===== config.mk =====
export PLATFORM = ihp-sg13g2
export DESIGN_NAME = vec_sum_squares_q16
export DESIGN_NICKNAME = d
export VERILOG_FILES = /design/src/rtl/vec_sum_squares_q16.sv
export SDC_FILE = /design/constraint.sdc
export NUM_CORES = 1
export LEC_CHECK = 0
export ABC_AREA = 1
export BUFFER_PORTS_ARGS = -buffer_cell sg13g2_buf_2
export CELL_PAD_IN_SITES_DETAIL_PLACEMENT = 1
export CELL_PAD_IN_SITES_GLOBAL_PLACEMENT = 1
export CORE_UTILIZATION = 43
export CTS_BUF_LIST = sg13g2_buf_8 sg13g2_buf_16
export DETAILED_ROUTE_END_ITERATION = 8
export GPL_ROUTABILITY_DRIVEN = 0
export PLACE_DENSITY = 0.87
export SLEW_MARGIN = 20
export SYNTH_ARGS = -nofsm -noshare
export SYNTH_HDL_FRONTEND = slang
export SYNTH_SLANG_ARGS = --single-unit

===== constraint.sdc =====
create_clock -name clk -period 3.6 [get_ports clk]
set_input_delay 0.36 -clock clk [delete_from_list [all_inputs] [get_ports clk]]
set_output_delay 0.36 -clock clk [all_outputs]
set_load 0.1 [all_outputs]

===== src/rtl/vec_sum_squares_q16.sv =====
// -----------------------------------------------------------------------------
// vec_sum_squares_q16
// Iterative sum-of-squares unit. A signed Q8.8 vector (dx, dy[, dz]) is turned
// into |v|^2 as unsigned Q16.16 for the downstream 32->16 square-root stage.
// One shared shift-add multiplier retires BITS_PER_CYCLE multiplier bits per
// cycle. Valid/ready on both sides; one vector in flight.
//
// Build option: define VSS_3D_EN to add the dz port and sum three squares.
// Without it the block is 2D (dx^2 + dy^2).
// -----------------------------------------------------------------------------
module vec_sum_squares_q16 #(
  parameter int WIDTH          = 16,
  parameter int BITS_PER_CYCLE = 1
) (
  input  logic               clk,
  input  logic               rst_n,
  input  logic               in_valid,
  output logic               in_ready,
  input  logic [WIDTH-1:0]   dx,
  input  logic [WIDTH-1:0]   dy,
`ifdef VSS_3D_EN
  input  logic [WIDTH-1:0]   dz,
`endif
  output logic               out_valid,
  input  logic               out_ready,
  output logic [2*WIDTH-1:0] out_data
);

`ifdef VSS_3D_EN
  localparam int N = 3;
`else
  localparam int N = 2;
`endif
  localparam int OW     = 2 * WIDTH;
  localparam int CYCLES = WIDTH / BITS_PER_CYCLE;
  localparam int CNT_W  = $clog2(CYCLES);
  localparam int IDX_W  = $clog2(N);
  localparam int SH_W   = $clog2(WIDTH);

  typedef enum logic [1:0] {
    S_IDLE = 2'd0,
    S_MUL  = 2'd1,
    S_DONE = 2'd2
  } state_t;

  state_t             r_state;
  state_t             w_state_next;

  logic [WIDTH-1:0]   r_mag [N];
  logic [WIDTH-1:0]   w_in_mag [N];
  logic [OW-1:0]      r_pp;
  logic [OW-1:0]      r_acc;
  logic [OW-1:0]      r_out_data;
  logic [IDX_W-1:0]   r_idx;
  logic [CNT_W-1:0]   r_bitcnt;

  logic [WIDTH-1:0]          w_cur_mag;
  logic [SH_W-1:0]           w_shift;
  logic [BITS_PER_CYCLE-1:0] w_chunk;
  logic [OW-1:0]             w_term;
  logic [OW-1:0]             w_pp_next;
  logic [OW-1:0]             w_acc_next;
  logic                      w_last_bit;
  logic                      w_last_comp;

  // Two's-complement magnitude; the most negative code maps to 2^(WIDTH-1).
  function automatic logic [WIDTH-1:0] f_abs(input logic [WIDTH-1:0] v);
    return v[WIDTH-1] ? ((~v) + WIDTH'(1)) : v;
  endfunction

  // Magnitudes of the incoming components, captured on accept.
  always_comb begin
    w_in_mag[0] = f_abs(dx);
    w_in_mag[1] = f_abs(dy);
`ifdef VSS_3D_EN
    w_in_mag[2] = f_abs(dz);
`endif
  end

  // Multiplier step: multiplicand times the next multiplier chunk, LSB first.
  // The same magnitude serves as multiplicand and multiplier (squaring).
  assign w_cur_mag   = r_mag[r_idx];
  assign w_shift     = SH_W'(r_bitcnt) * SH_W'(BITS_PER_CYCLE);
  assign w_chunk     = w_cur_mag[w_shift +: BITS_PER_CYCLE];
  assign w_term      = (OW'(w_cur_mag) * OW'(w_chunk)) << w_shift;
  assign w_pp_next   = r_pp + w_term;
  assign w_acc_next  = r_acc + w_pp_next;
  assign w_last_bit  = (r_bitcnt == CNT_W'(CYCLES - 1));
  assign w_last_comp = (r_idx == IDX_W'(N - 1));

  // State register.
  // NOTE: sequential state uses non-blocking assignments so every flop samples
  // pre-edge values regardless of process evaluation order.
  always_ff @(posedge clk or negedge rst_n) begin
    if (!rst_n) r_state <= S_IDLE;
    else        r_state <= w_state_next;
  end

  // Next-state decode: IDLE -> MUL on accept, MUL -> DONE after the last
  // component's final step, DONE -> IDLE on output handshake.
  always_comb begin
    // NOTE: default first so every path assigns, otherwise a latch is inferred.
    w_state_next = r_state;
    unique case (r_state)
      S_IDLE: if (in_valid)                  w_state_next = S_MUL;
      S_MUL:  if (w_last_bit && w_last_comp) w_state_next = S_DONE;
      S_DONE: if (out_ready)                 w_state_next = S_IDLE;
      default:                               w_state_next = S_IDLE;
    endcase
  end

  // Output decode: handshakes are pure functions of state.
  always_comb begin
    in_ready  = (r_state == S_IDLE);
    out_valid = (r_state == S_DONE);
    out_data  = r_out_data;
  end

  // Datapath: operand capture, shift-add partial product, accumulate, result.
  always_ff @(posedge clk or negedge rst_n) begin
    if (!rst_n) begin
      // NOTE: the operand array is a handful of flops, not a RAM, so it is
      // reset like any other register to give a clean post-reset state.
      for (int i = 0; i < N; i++) r_mag[i] <= '0;
      r_pp       <= '0;
      r_acc      <= '0;
      r_out_data <= '0;
      r_idx      <= '0;
      r_bitcnt   <= '0;
    end else begin
      unique case (r_state)
        S_IDLE: begin
          if (in_valid) begin
            for (int i = 0; i < N; i++) r_mag[i] <= w_in_mag[i];
            r_pp     <= '0;
            r_acc    <= '0;
            r_idx    <= '0;
            r_bitcnt <= '0;
          end
        end
        S_MUL: begin
          if (w_last_bit) begin
            // Product complete: fold into the accumulator in this same cycle.
            r_pp     <= '0;
            r_bitcnt <= '0;
            r_acc    <= w_acc_next;
            r_idx    <= r_idx + IDX_W'(1);
            if (w_last_comp) r_out_data <= w_acc_next;
          end else begin
            r_pp     <= w_pp_next;
            r_bitcnt <= r_bitcnt + CNT_W'(1);
          end
        end
        default: ;
      endcase
    end
  end

endmodule


==> results of run 1 <==
-- worst max-delay path: cells and delay by family (launching register included) --
kind,cells,cell delay [ns]
compound gates,3,0.28
buf+inv,19,1.56
simple gates,30,2.92
xor+xnor,1,0.11
flops,1,0.28
-- kinds of logic after synthesis --
logic type,after synthesis
compound gates,228
buf+inv,188
flops,135
simple gates,735
mux,21
xor+xnor,71
-- what timing repair did --
item                                    CTS  global route
endpoints found under the setup margin   40            67
setup buffers                           157           112
resized for setup                        51            94
pin swaps                                26            59
-- cell type report --
cell class                 instances  area, um2
clock buffer                      49       1500
clock inverter                     7       38.1
fill                            3008      15400
inverter                         140        784
multi-input combinational       1055       9900
sequential                       135       6620
timing repair buffer             675       5300
-- routing by layer --
| layer | wire [um] | vias to the layer above | track usage (%) |
|---|---|---|---|
| Metal5 | 72 | - | 0 |
| Metal4 | 11300 | 18 | 2.95 |
| Metal3 | 23600 | 1185 | 17.7 |
| Metal2 | 35200 | 6542 | 39.9 |
| Metal1 | - | 5876 | - |
-- worst max path at each step --
stage                from        end  slack (ns)  cells past startpoint
floorplan           r_idx  r_acc[30]        -0.1                     50
global placement    r_idx  r_acc[27]       -0.40                     47
detailed placement  r_idx  r_acc[30]       -0.80                     49
CTS                 r_idx  r_acc[30]       -0.74                     47
global route        r_idx  r_acc[27]       -1.95                     48
finish              r_idx   r_pp[28]       -1.68                     53
-- Yosys cell counts --
cell type / count
nand2_1: 332
nor2_1: 153
dfrbpq_1: 135
inv_1: 132
a21oi_1: 109
o21ai_1: 106
nand3_1: 94
xnor2_1: 46
nand2_2: 45
nand2b_1: 32
buf_1: 31
nor2b_1: 28
xor2_1: 25
mux2_1: 21
and2_1: 20
buf_2: 8
a21oi_2: 7
inv_2: 7
nand3b_1: 7
buf_8: 6
or2_1: 6
a21o_1: 5
nor2_2: 4
nor3_1: 4
buf_16: 3
and3_1: 2
nand2b_2: 2
nand4_1: 2
nor4_1: 2
a221oi_1: 1
inv_4: 1
nor2b_2: 1
nor3_2: 1
-- registers in the layout, summed over array words and instances, names as in the netlist --
name	count
r_acc	32
r_bitcnt	4
out_data	32
r_idx	1
r_state	2
r_mag	32
r_pp	32
-- stage by stage --
stage / hold slack (ns) / cells / worst slack, ns
after floorplan: 0.267 / 1378 / -0.0997
after global placement: 0.278 / 1813 / -0.400
after detailed placement: 0.287 / 1813 / -0.801
after CTS: 0.198 / 2022 / -0.740
after global routing: 0.193 / 2061 / -1.95
final: 0.217 / 2061 / -1.68
==> results.py, run 1 <==
metrics = {
    "status": {
        "status": "finished with violations",
        "violations": "max-fanout violations, negative setup slack",
    },
    "synthesis": {
        "yosysSeqAreaShare_pct": 37.9,
        "synth_comb_area_leader": "simple AND/OR/NAND/NOR gates",
        "synth_compound_area_share_pct": 12.2,
        "syn_inst": 1378,
        "synthXorXnorAreaFrac_pct": 5.91,
        "synth.area.mux_share_pct": 2.18,
        "synth_top_area_share_pct": 37.9,
        "yosysTopAreaCell": "dfrbpq_1",
        "synth_seq_cells": 135,
        "synthTopCellsByArea": "dfrbpq_1 38%, nand2_1 14%, nor2_1 6.4%",
        "syn_nets": 1414,
        "synth_simple_gate_area_share_pct": 34.0,
        "synth_cell_types": 33,
        "avgSynthCellArea_um2": 12.7,
        "syn_area_um2": 17400,
        "yosys_warnings": 1,
    },
    "finish": {
        "diodes": 0,
        "drive_above_1_share_pct": 16.8,
        "area_growth_pct": 38.4,
        "layout_common_cells": "556 x buf_1, 264 x nand2_1, 141 x nor2_1, 137 x inv_1, 133 x dfrbpq_1",
        "final_util_pct": 61.1,
        "layout_commonest_cell": "buf_1",
        "fin_area_um2": 24100,
        "fin_nets": 2092,
    },
    "floorplan": {
        "die_h_um": 236,
        "core-area_um2": 39500,
        "die_w_um": 236,
        "die_area_um2": 55900,
        "nWellTaps": 0,
        "num_rows": 52,
        "initial_utilization_pct": 44.1,
        "io_pins": 70,
    },
    "min_path": {
        "hp-start": "dx[14]",
        "min_path_cells": 3,
        "holdCritPathClass": "primary input to flip-flop",
        "min_to": "r_mag[31]",
    },
    "global_route": {
        "grt_pass1_vias": 12593,
        "grt_overflow": 0,
        "antenna_found_initial": 0,
        "grt_max_degree": 17,
        "grt_util_all_layers_pct": 14.5,
        "grt_first_pass_wirelength_mm": 93.0,
    },
    "setup_path": {
        "worstReg2RegEnd": "r_pp[28]",
        "crit_slowest_cell": "dfrbpq_2",
        "cp_common_cell": "buf_1",
        "r2r_start": "r_idx",
        "cpPeakStageDelay_ns": 0.28,
        "reg2reg_depth": 53,
        "critPathRequiredTime_ns": 3.85,
        "worstSetupPathType": "flip-flop to flip-flop",
        "critPathCaptureType": "flip-flop",
        "path_max_fanout": 7,
        "critPathLaunchType": "flip-flop",
        "rrSetupSlack_ns": -1.68,
        "arrival_ns": 5.53,
    },
    "timing": {
        "drv_slew": 0,
        "hold_violations": 0,
        "period_share_pct": 147,
        "rsz0062_at_grt": "yes",
        "setup_viol": 66,
        "worst_slew_pin_slew_ns": 0.602,
        "final.min_clock_period_ns": 5.28,
        "fmax_mhz": 189,
        "relSlewSlack_pct": 76.0,
        "drv_fanout": 1,
        "setup_ws_ns": -1.68,
        "tns_ns": -65.40,
        "finClkSkew_ns": 0.0169,
    },
    "placement": {
        "placed_area_um2": 20600,
        "hpwl_mm": 34.3,
        "port_buffers": 69,
    },
    "clock_tree": {
        "clkLatencyLatePin_ns": 0.39,
        "cts_buffers": 49,
        "cts_root_buf": "buf_8",
        "cts_tree": "built",
        "clock-sinks": 135,
        "cts_max_level": 5,
        "clk_path_buf_depth": 3,
        "hold_buffers": 0,
        "cts.reportedPaths.clkPinSlew_ns": 0.05,
    },
    "routing": {
        "remaining_drc_errors": 0,
        "postRouteWirelength_mm": 70.2,
        "ant_nets": 0,
        "num_vias": 13621,
        "wl_per_cell_um": 34.0,
        "viasPerCell": 6.61,
        "drt-pass1-iter-count": 5,
        "first_iter_violations": 1334,
    },
    "run": {
        "cap_violations": 0,
    },
}
Power of run 1 is not shown: default switching activity piles up to over one toggle a cycle in this logic, so the estimate is an artifact.
==> inputs of run 2 (changes only) <==
- ABC_AREA: 1 -> unset
- CORE_UTILIZATION: 43 -> 45
==> results.py, run 2 <==
metrics = {
    "global_route": {
        "grt_pass1_vias": 14349,
        "grt_overflow": 0,
        "grt_util_all_layers_pct": 14.5,
        "grt_max_degree": 17,
        "antenna_found_initial": 0,
        "grt_first_pass_wirelength_mm": 110,
    },
    "floorplan": {
        "io_pins": 70,
        "die_h_um": 257,
        "nWellTaps": 0,
        "die_w_um": 257,
        "initial_utilization_pct": 45.5,
        "num_rows": 58,
        "die_area_um2": 65800,
        "core-area_um2": 48500,
    },
    "synthesis": {
        "yosysTopAreaCell": "dfrbpq_1",
        "ys.flop_type": "dfrbpq_1",
        "netlist_top_cells_count": "198 x nand2_1, 196 x o21ai_1, 135 x dfrbpq_1",
        "synthTopCellsByArea": "dfrbpq_1 30%, o21ai_1 8.1%, xnor2_1 6.9%",
        "synth_seq_cells": 135,
        "synth_top_area_share_pct": 29.9,
        "synth_cell_types": 41,
        "avgSynthCellArea_um2": 13.8,
        "syn_inst": 1601,
        "yosysSeqAreaShare_pct": 29.9,
        "syn_area_um2": 22100,
        "syn_nets": 1637,
        "yosys_warnings": 1,
        "yosysMostFrequentCell": "nand2_1",
    },
    "clock_tree": {
        "clkLatencyLatePin_ns": 0.39,
        "cts_tree": "built",
        "clock-sinks": 135,
        "clk_path_buf_depth": 3,
        "cts_buffers": 49,
        "hold_buffers": 0,
        "cts.reportedPaths.clkPinSlew_ns": 0.03,
        "cts_max_level": 5,
        "cts_root_buf": "buf_8",
    },
    "setup_path": {
        "worstReg2RegEnd": "out_data[30]",
        "critPathLaunchType": "flip-flop",
        "critPathCaptureType": "flip-flop",
        "critPathTopFamily": "buffers and inverters",
        "crit_buf_inv": 18,
        "r2r_start": "r_bitcnt[1]",
        "rrSetupSlack_ns": -2.43,
        "path_max_fanout": 6,
        "cpPeakStageDelay_ns": 0.29,
        "reg2reg_depth": 43,
        "crit_slowest_cell": "nor4_2",
        "critPathRequiredTime_ns": 3.83,
        "worstSetupPathType": "flip-flop to flip-flop",
        "arrival_ns": 6.27,
    },
    "routing": {
        "drt-pass1-iter-count": 5,
        "postRouteWirelength_mm": 83.3,
        "wl_per_cell_um": 38.0,
        "num_vias": 16294,
        "remaining_drc_errors": 0,
        "first_iter_violations": 1968,
        "ant_nets": 0,
        "viasPerCell": 7.44,
    },
    "timing": {
        "final.min_clock_period_ns": 6.03,
        "setup_viol": 65,
        "hold_ws_ns": 0.200,
        "relSlewSlack_pct": 81.4,
        "hold_violations": 0,
        "fmax_mhz": 166,
        "worst_slew_pin_slew_ns": 0.465,
        "drv_slew": 0,
        "drv_fanout": 1,
        "period_share_pct": 168,
        "rsz0062_at_grt": "yes",
        "finClkSkew_ns": 0.0184,
        "setup_ws_ns": -2.43,
    },
    "placement": {
        "port_buffers": 69,
        "hpwl_mm": 46.5,
        "dp_slack_ns": -1.72,
        "placedCellCount": 1985,
    },
    "min_path": {
        "holdCritPathClass": "primary input to flip-flop",
        "hp-start": "dx[4]",
        "min_path_cells": 3,
        "min_to": "r_mag[20]",
    },
    "finish": {
        "fill_cells": 3498,
        "drive_above_1_share_pct": 16.2,
        "area_growth_pct": 27.1,
        "final_cells": 2191,
        "layout_commonest_cell": "buf_1",
        "diodes": 0,
        "layout_common_cells": "553 x buf_1, 196 x o21ai_1, 183 x nand2_1, 150 x buf_2, 132 x dfrbpq_1",
        "fin_nets": 2221,
    },
    "status": {
        "status": "finished with violations",
        "violations": "max-fanout violations, negative setup slack",
    },
    "run": {
        "cap_violations": 0,
    },
}
-- run 2: cell count changes in the layout (fill, tap and decap cells not counted), moves of 40 or more --
cell / delta
nand2_2: -95
o21ai_1: +90
nand2_1: -81
inv_1: -63
xnor2_1: +59
nand3_1: -56
a21oi_1: -47
buf_2: +43
a22oi_1: +40
-- run 2: routing by layer --
metal	GRT usage (%)	vias to the layer above	wire length, um
Metal1	-	6750	-
Metal2	40.4	7805	39600
Metal3	17.4	1707	28000
Metal4	2.83	32	15600
Metal5	0	-	191
-- run 2: worst max path at each step --
stage                 from           end  slack [ns]  depth (start not counted)
5_1_grt        r_bitcnt[1]     r_acc[30]       -2.57                         43
2_1_floorplan        r_idx     r_acc[30]       -0.93                         39
3_5_place_dp   r_bitcnt[1]     r_acc[30]       -1.72                         33
6_report       r_bitcnt[1]  out_data[30]       -2.43                         43
3_3_place_gp         r_idx     r_acc[30]       -1.17                         32
4_1_cts        r_bitcnt[1]  out_data[15]       -1.59                         54
-- run 2: final cells by class --
cell class | count | area (um2) | share of cell area, %
Inverter | 70 | 388 | 1.38
Sequential cell | 135 | 6620 | 23.6
Timing Repair Buffer | 739 | 6150 | 21.9
Clock buffer | 49 | 1500 | 5.36
Multi-Input combinational cell | 1190 | 13400 | 47.6
Clock inverter | 8 | 43.5 | 0.155
-- run 2: kinds of logic (layout without fill, tap and decap cells) --
family	after synthesis	after routing	share of synthesized area, %
AOI/OAI and AO/OA	370	370	17.0
xor gates and xnor gates	143	143	9.40
buffers and inverters	276	866	11.3
DFF	135	135	29.9
muxes	72	72	8.00
and+or+nand+nor	605	605	24.3
-- run 2: what timing repair did --
action / in CTS / in global routing
setup buffers: 87 / 126
resized for setup: 41 / 118
hold endpoints to repair: 0 / 0
pin swaps: 79 / 128
setup endpoints to repair: 52 / 62
-- run 2: worst reg2reg max path: cells and delay by family (launching register included) --
family,cells,stage delay (ns)
DFF,1,0.23
AOI/OAI and AO/OA,9,1.17
buffers and inverters,18,2.03
xor gates and xnor gates,3,0.45
and+or+nand+nor,13,2.01
-- run 2: per-stage QoR --
step | TNS (ns) | util, % | cell area [um2]
final | -74.79 | 57.9 | 28100
after global routing | -84.30 | 57.9 | 28100
after CTS | -46.27 | 55.7 | 27000
after detailed placement | -40.29 | 50.7 | 24600
after global placement | -23.08 | 50.7 | 24600
after floorplan | -14.26 | - | 22100
Power of run 2 is left out for the same reason.
==> inputs of run 3 (changes only) <==
- CAP_MARGIN: unset -> 15
- CELL_PAD_IN_SITES_DETAIL_PLACEMENT: 1 -> unset
- CELL_PAD_IN_SITES_GLOBAL_PLACEMENT: 1 -> unset
- CORE_UTILIZATION: 45 -> 57
- clock period: 3.6 -> 5.1 ns (I/O delays scaled with it)
==> results.py, run 3 (same netlist as run 2, synthesis figures left out) <==
metrics = {
    "placement": {
        "placedCellCount": 1602,
        "placed_area_um2": 21600,
        "port_buffers": 69,
        "hpwl_mm": 33.9,
    },
    "floorplan": {
        "initial_utilization_pct": 58.4,
        "die_area_um2": 53800,
        "die_w_um": 232,
        "nWellTaps": 0,
        "io_pins": 70,
        "die_h_um": 232,
        "core-area_um2": 37800,
        "num_rows": 51,
    },
    "timing": {
        "setup_ws_ns": -0.0130,
        "finClkSkew_ns": 0.0115,
        "rsz0062_at_grt": "yes",
        "fmax_mhz": 196,
        "final.min_clock_period_ns": 5.11,
        "period_share_pct": 100,
        "hold_violations": 0,
        "drv_fanout": 1,
        "relSlewSlack_pct": 81.0,
        "drv_slew": 0,
        "worst_slew_pin_slew_ns": 0.477,
        "setup_viol": 1,
    },
    "finish": {
        "diodes": 0,
        "seq_area_um2": 6620,
        "area_growth_pct": 8.16,
        "final_cells": 1722,
        "fin_area_um2": 23900,
        "multi_input_area_um2": 13100,
        "drive_above_1_share_pct": 12.5,
        "fin_nets": 1753,
        "fill_cells": 1858,
        "layout_commonest_cell": "o21ai_1",
        "layout_common_cells": "196 x o21ai_1, 195 x nand2_1, 166 x buf_1, 132 x dfrbpq_1, 117 x nor2_1",
        "final_util_pct": 63.1,
    },
    "power": {
        "p_total_uw": 8440,
        "ir_drop_uv": 8720,
        "static-leakage-power_uw": 1.04,
        "p_per_area_nw_per_um2": 353,
    },
    "status": {
        "violations": "max-fanout violations, negative setup slack",
        "status": "finished with violations",
    },
    "setup_path": {
        "critPathLaunchType": "flip-flop",
        "path_max_fanout": 7,
        "critPathCaptureType": "flip-flop",
        "arrival_ns": 5.37,
        "critPathCapture": "r_acc[29]",
        "crit_start": "r_idx",
        "critPathRequiredTime_ns": 5.35,
        "reg2reg_depth": 33,
        "rrSetupSlack_ns": -0.01,
        "cpPeakStageDelay_ns": 0.28,
        "crit_slowest_cell": "or4_1",
        "r2r_start": "r_idx",
        "worstSetupPathType": "flip-flop to flip-flop",
        "worstReg2RegEnd": "r_acc[29]",
    },
    "global_route": {
        "grt_util_all_layers_pct": 10.5,
        "grt_overflow": 0,
        "antenna_found_initial": 0,
        "grt_max_degree": 17,
        "grt_pass1_vias": 11036,
        "grt_first_pass_wirelength_mm": 69.5,
    },
    "routing": {
        "viasPerCell": 6.82,
        "num_vias": 11741,
        "remaining_drc_errors": 0,
        "drt-pass1-iter-count": 5,
        "wl_per_cell_um": 25.9,
        "postRouteWirelength_mm": 44.6,
        "first_iter_violations": 1014,
        "ant_nets": 0,
    },
    "run": {
        "cap_violations": 0,
    },
    "clock_tree": {
        "cts_max_level": 5,
        "cts_root_buf": "buf_8",
        "clk_path_buf_depth": 3,
        "cts.reportedPaths.clkPinSlew_ns": 0.03,
        "cts_buffers": 49,
        "clock-sinks": 135,
        "cts_tree": "built",
        "clkLatencyLatePin_ns": 0.37,
    },
    "min_path": {
        "holdCritPathClass": "flip-flop to flip-flop",
    },
}
## run 3: cell types whose count changed in the layout (fill, tap and decap cells not counted), sizes merged
cell	delta
inv	-1
buf	-468
## run 3: per-layer routing
metal / vias to the layer above / GRT usage, % / routed length (um) / share of wire, %
Metal3: 586 / 16.4 / 19000 / 42
Metal2: 5366 / 26.6 / 22600 / 51
Metal1: 5785 / - / - / -
Metal4: 4 / 0.219 / 3070 / 6.9
Metal5: - / 0 / 40 / 0.090
## run 3: stage by stage
step	hold slack (ns)	worst slack (ns)	TNS, ns
after detailed placement	0.276	-0.122	-0.513
after floorplan	0.262	0.465	0
after global routing	0.292	-0.274	-2.06
final	0.278	-0.0130	-0.0130
after global placement	0.271	0.0300	0
after CTS	0.282	0.0222	0
## run 3: cell type report
cell class / instances / area share (%)
Clock inverter: 7 / 0.159
Clock buffer: 49 / 6.30
Multi-Input combinational cell: 1190 / 54.8
Inverter: 70 / 1.63
Timing Repair Buffer: 271 / 9.44
Sequential cell: 135 / 27.7
## run 3: worst min path at each step
stage	cells after the start	start	slack, ns	endpoint
2_1_floorplan	2	r_mag[30]	0.26	r_mag[30]
3_3_place_gp	2	out_data[20]	0.27	out_data[20]
3_5_place_dp	2	out_data[17]	0.28	out_data[17]
4_1_cts	2	out_data[17]	0.28	out_data[17]
5_1_grt	2	out_data[14]	0.29	out_data[14]
6_report	2	out_data[14]	0.28	out_data[14]
## run 3: critical path, delay by kind of cell (launching register included)
kind / cells / cell delay (ns)
multiplexers: 1 / 0.17
buffers and inverters: 6 / 0.75
AO/OA/AOI/OAI: 15 / 1.89
XOR/XNOR: 2 / 0.38
flip-flops: 1 / 0.24
AND/OR/NAND/NOR: 9 / 1.55
## run 3: where the power goes
| part | internal [uW] | switching (uW) | total (uW) |
|---|---|---|---|
| Sequential | 2020 | 304 | 2330 |
| Clock | 933 | 401 | 1330 |
| Combinational | 1930 | 2850 | 4780 |
| Total | 4880 | 3560 | 8440 |
## run 3: timing repair
action                     CTS  global route
setup buffers               12            52
gates resized for setup      2            51
pin swaps                    9            60
setup endpoints to repair    6            14
hold buffers                 0             0
Power figures use the tool's default switching activity.
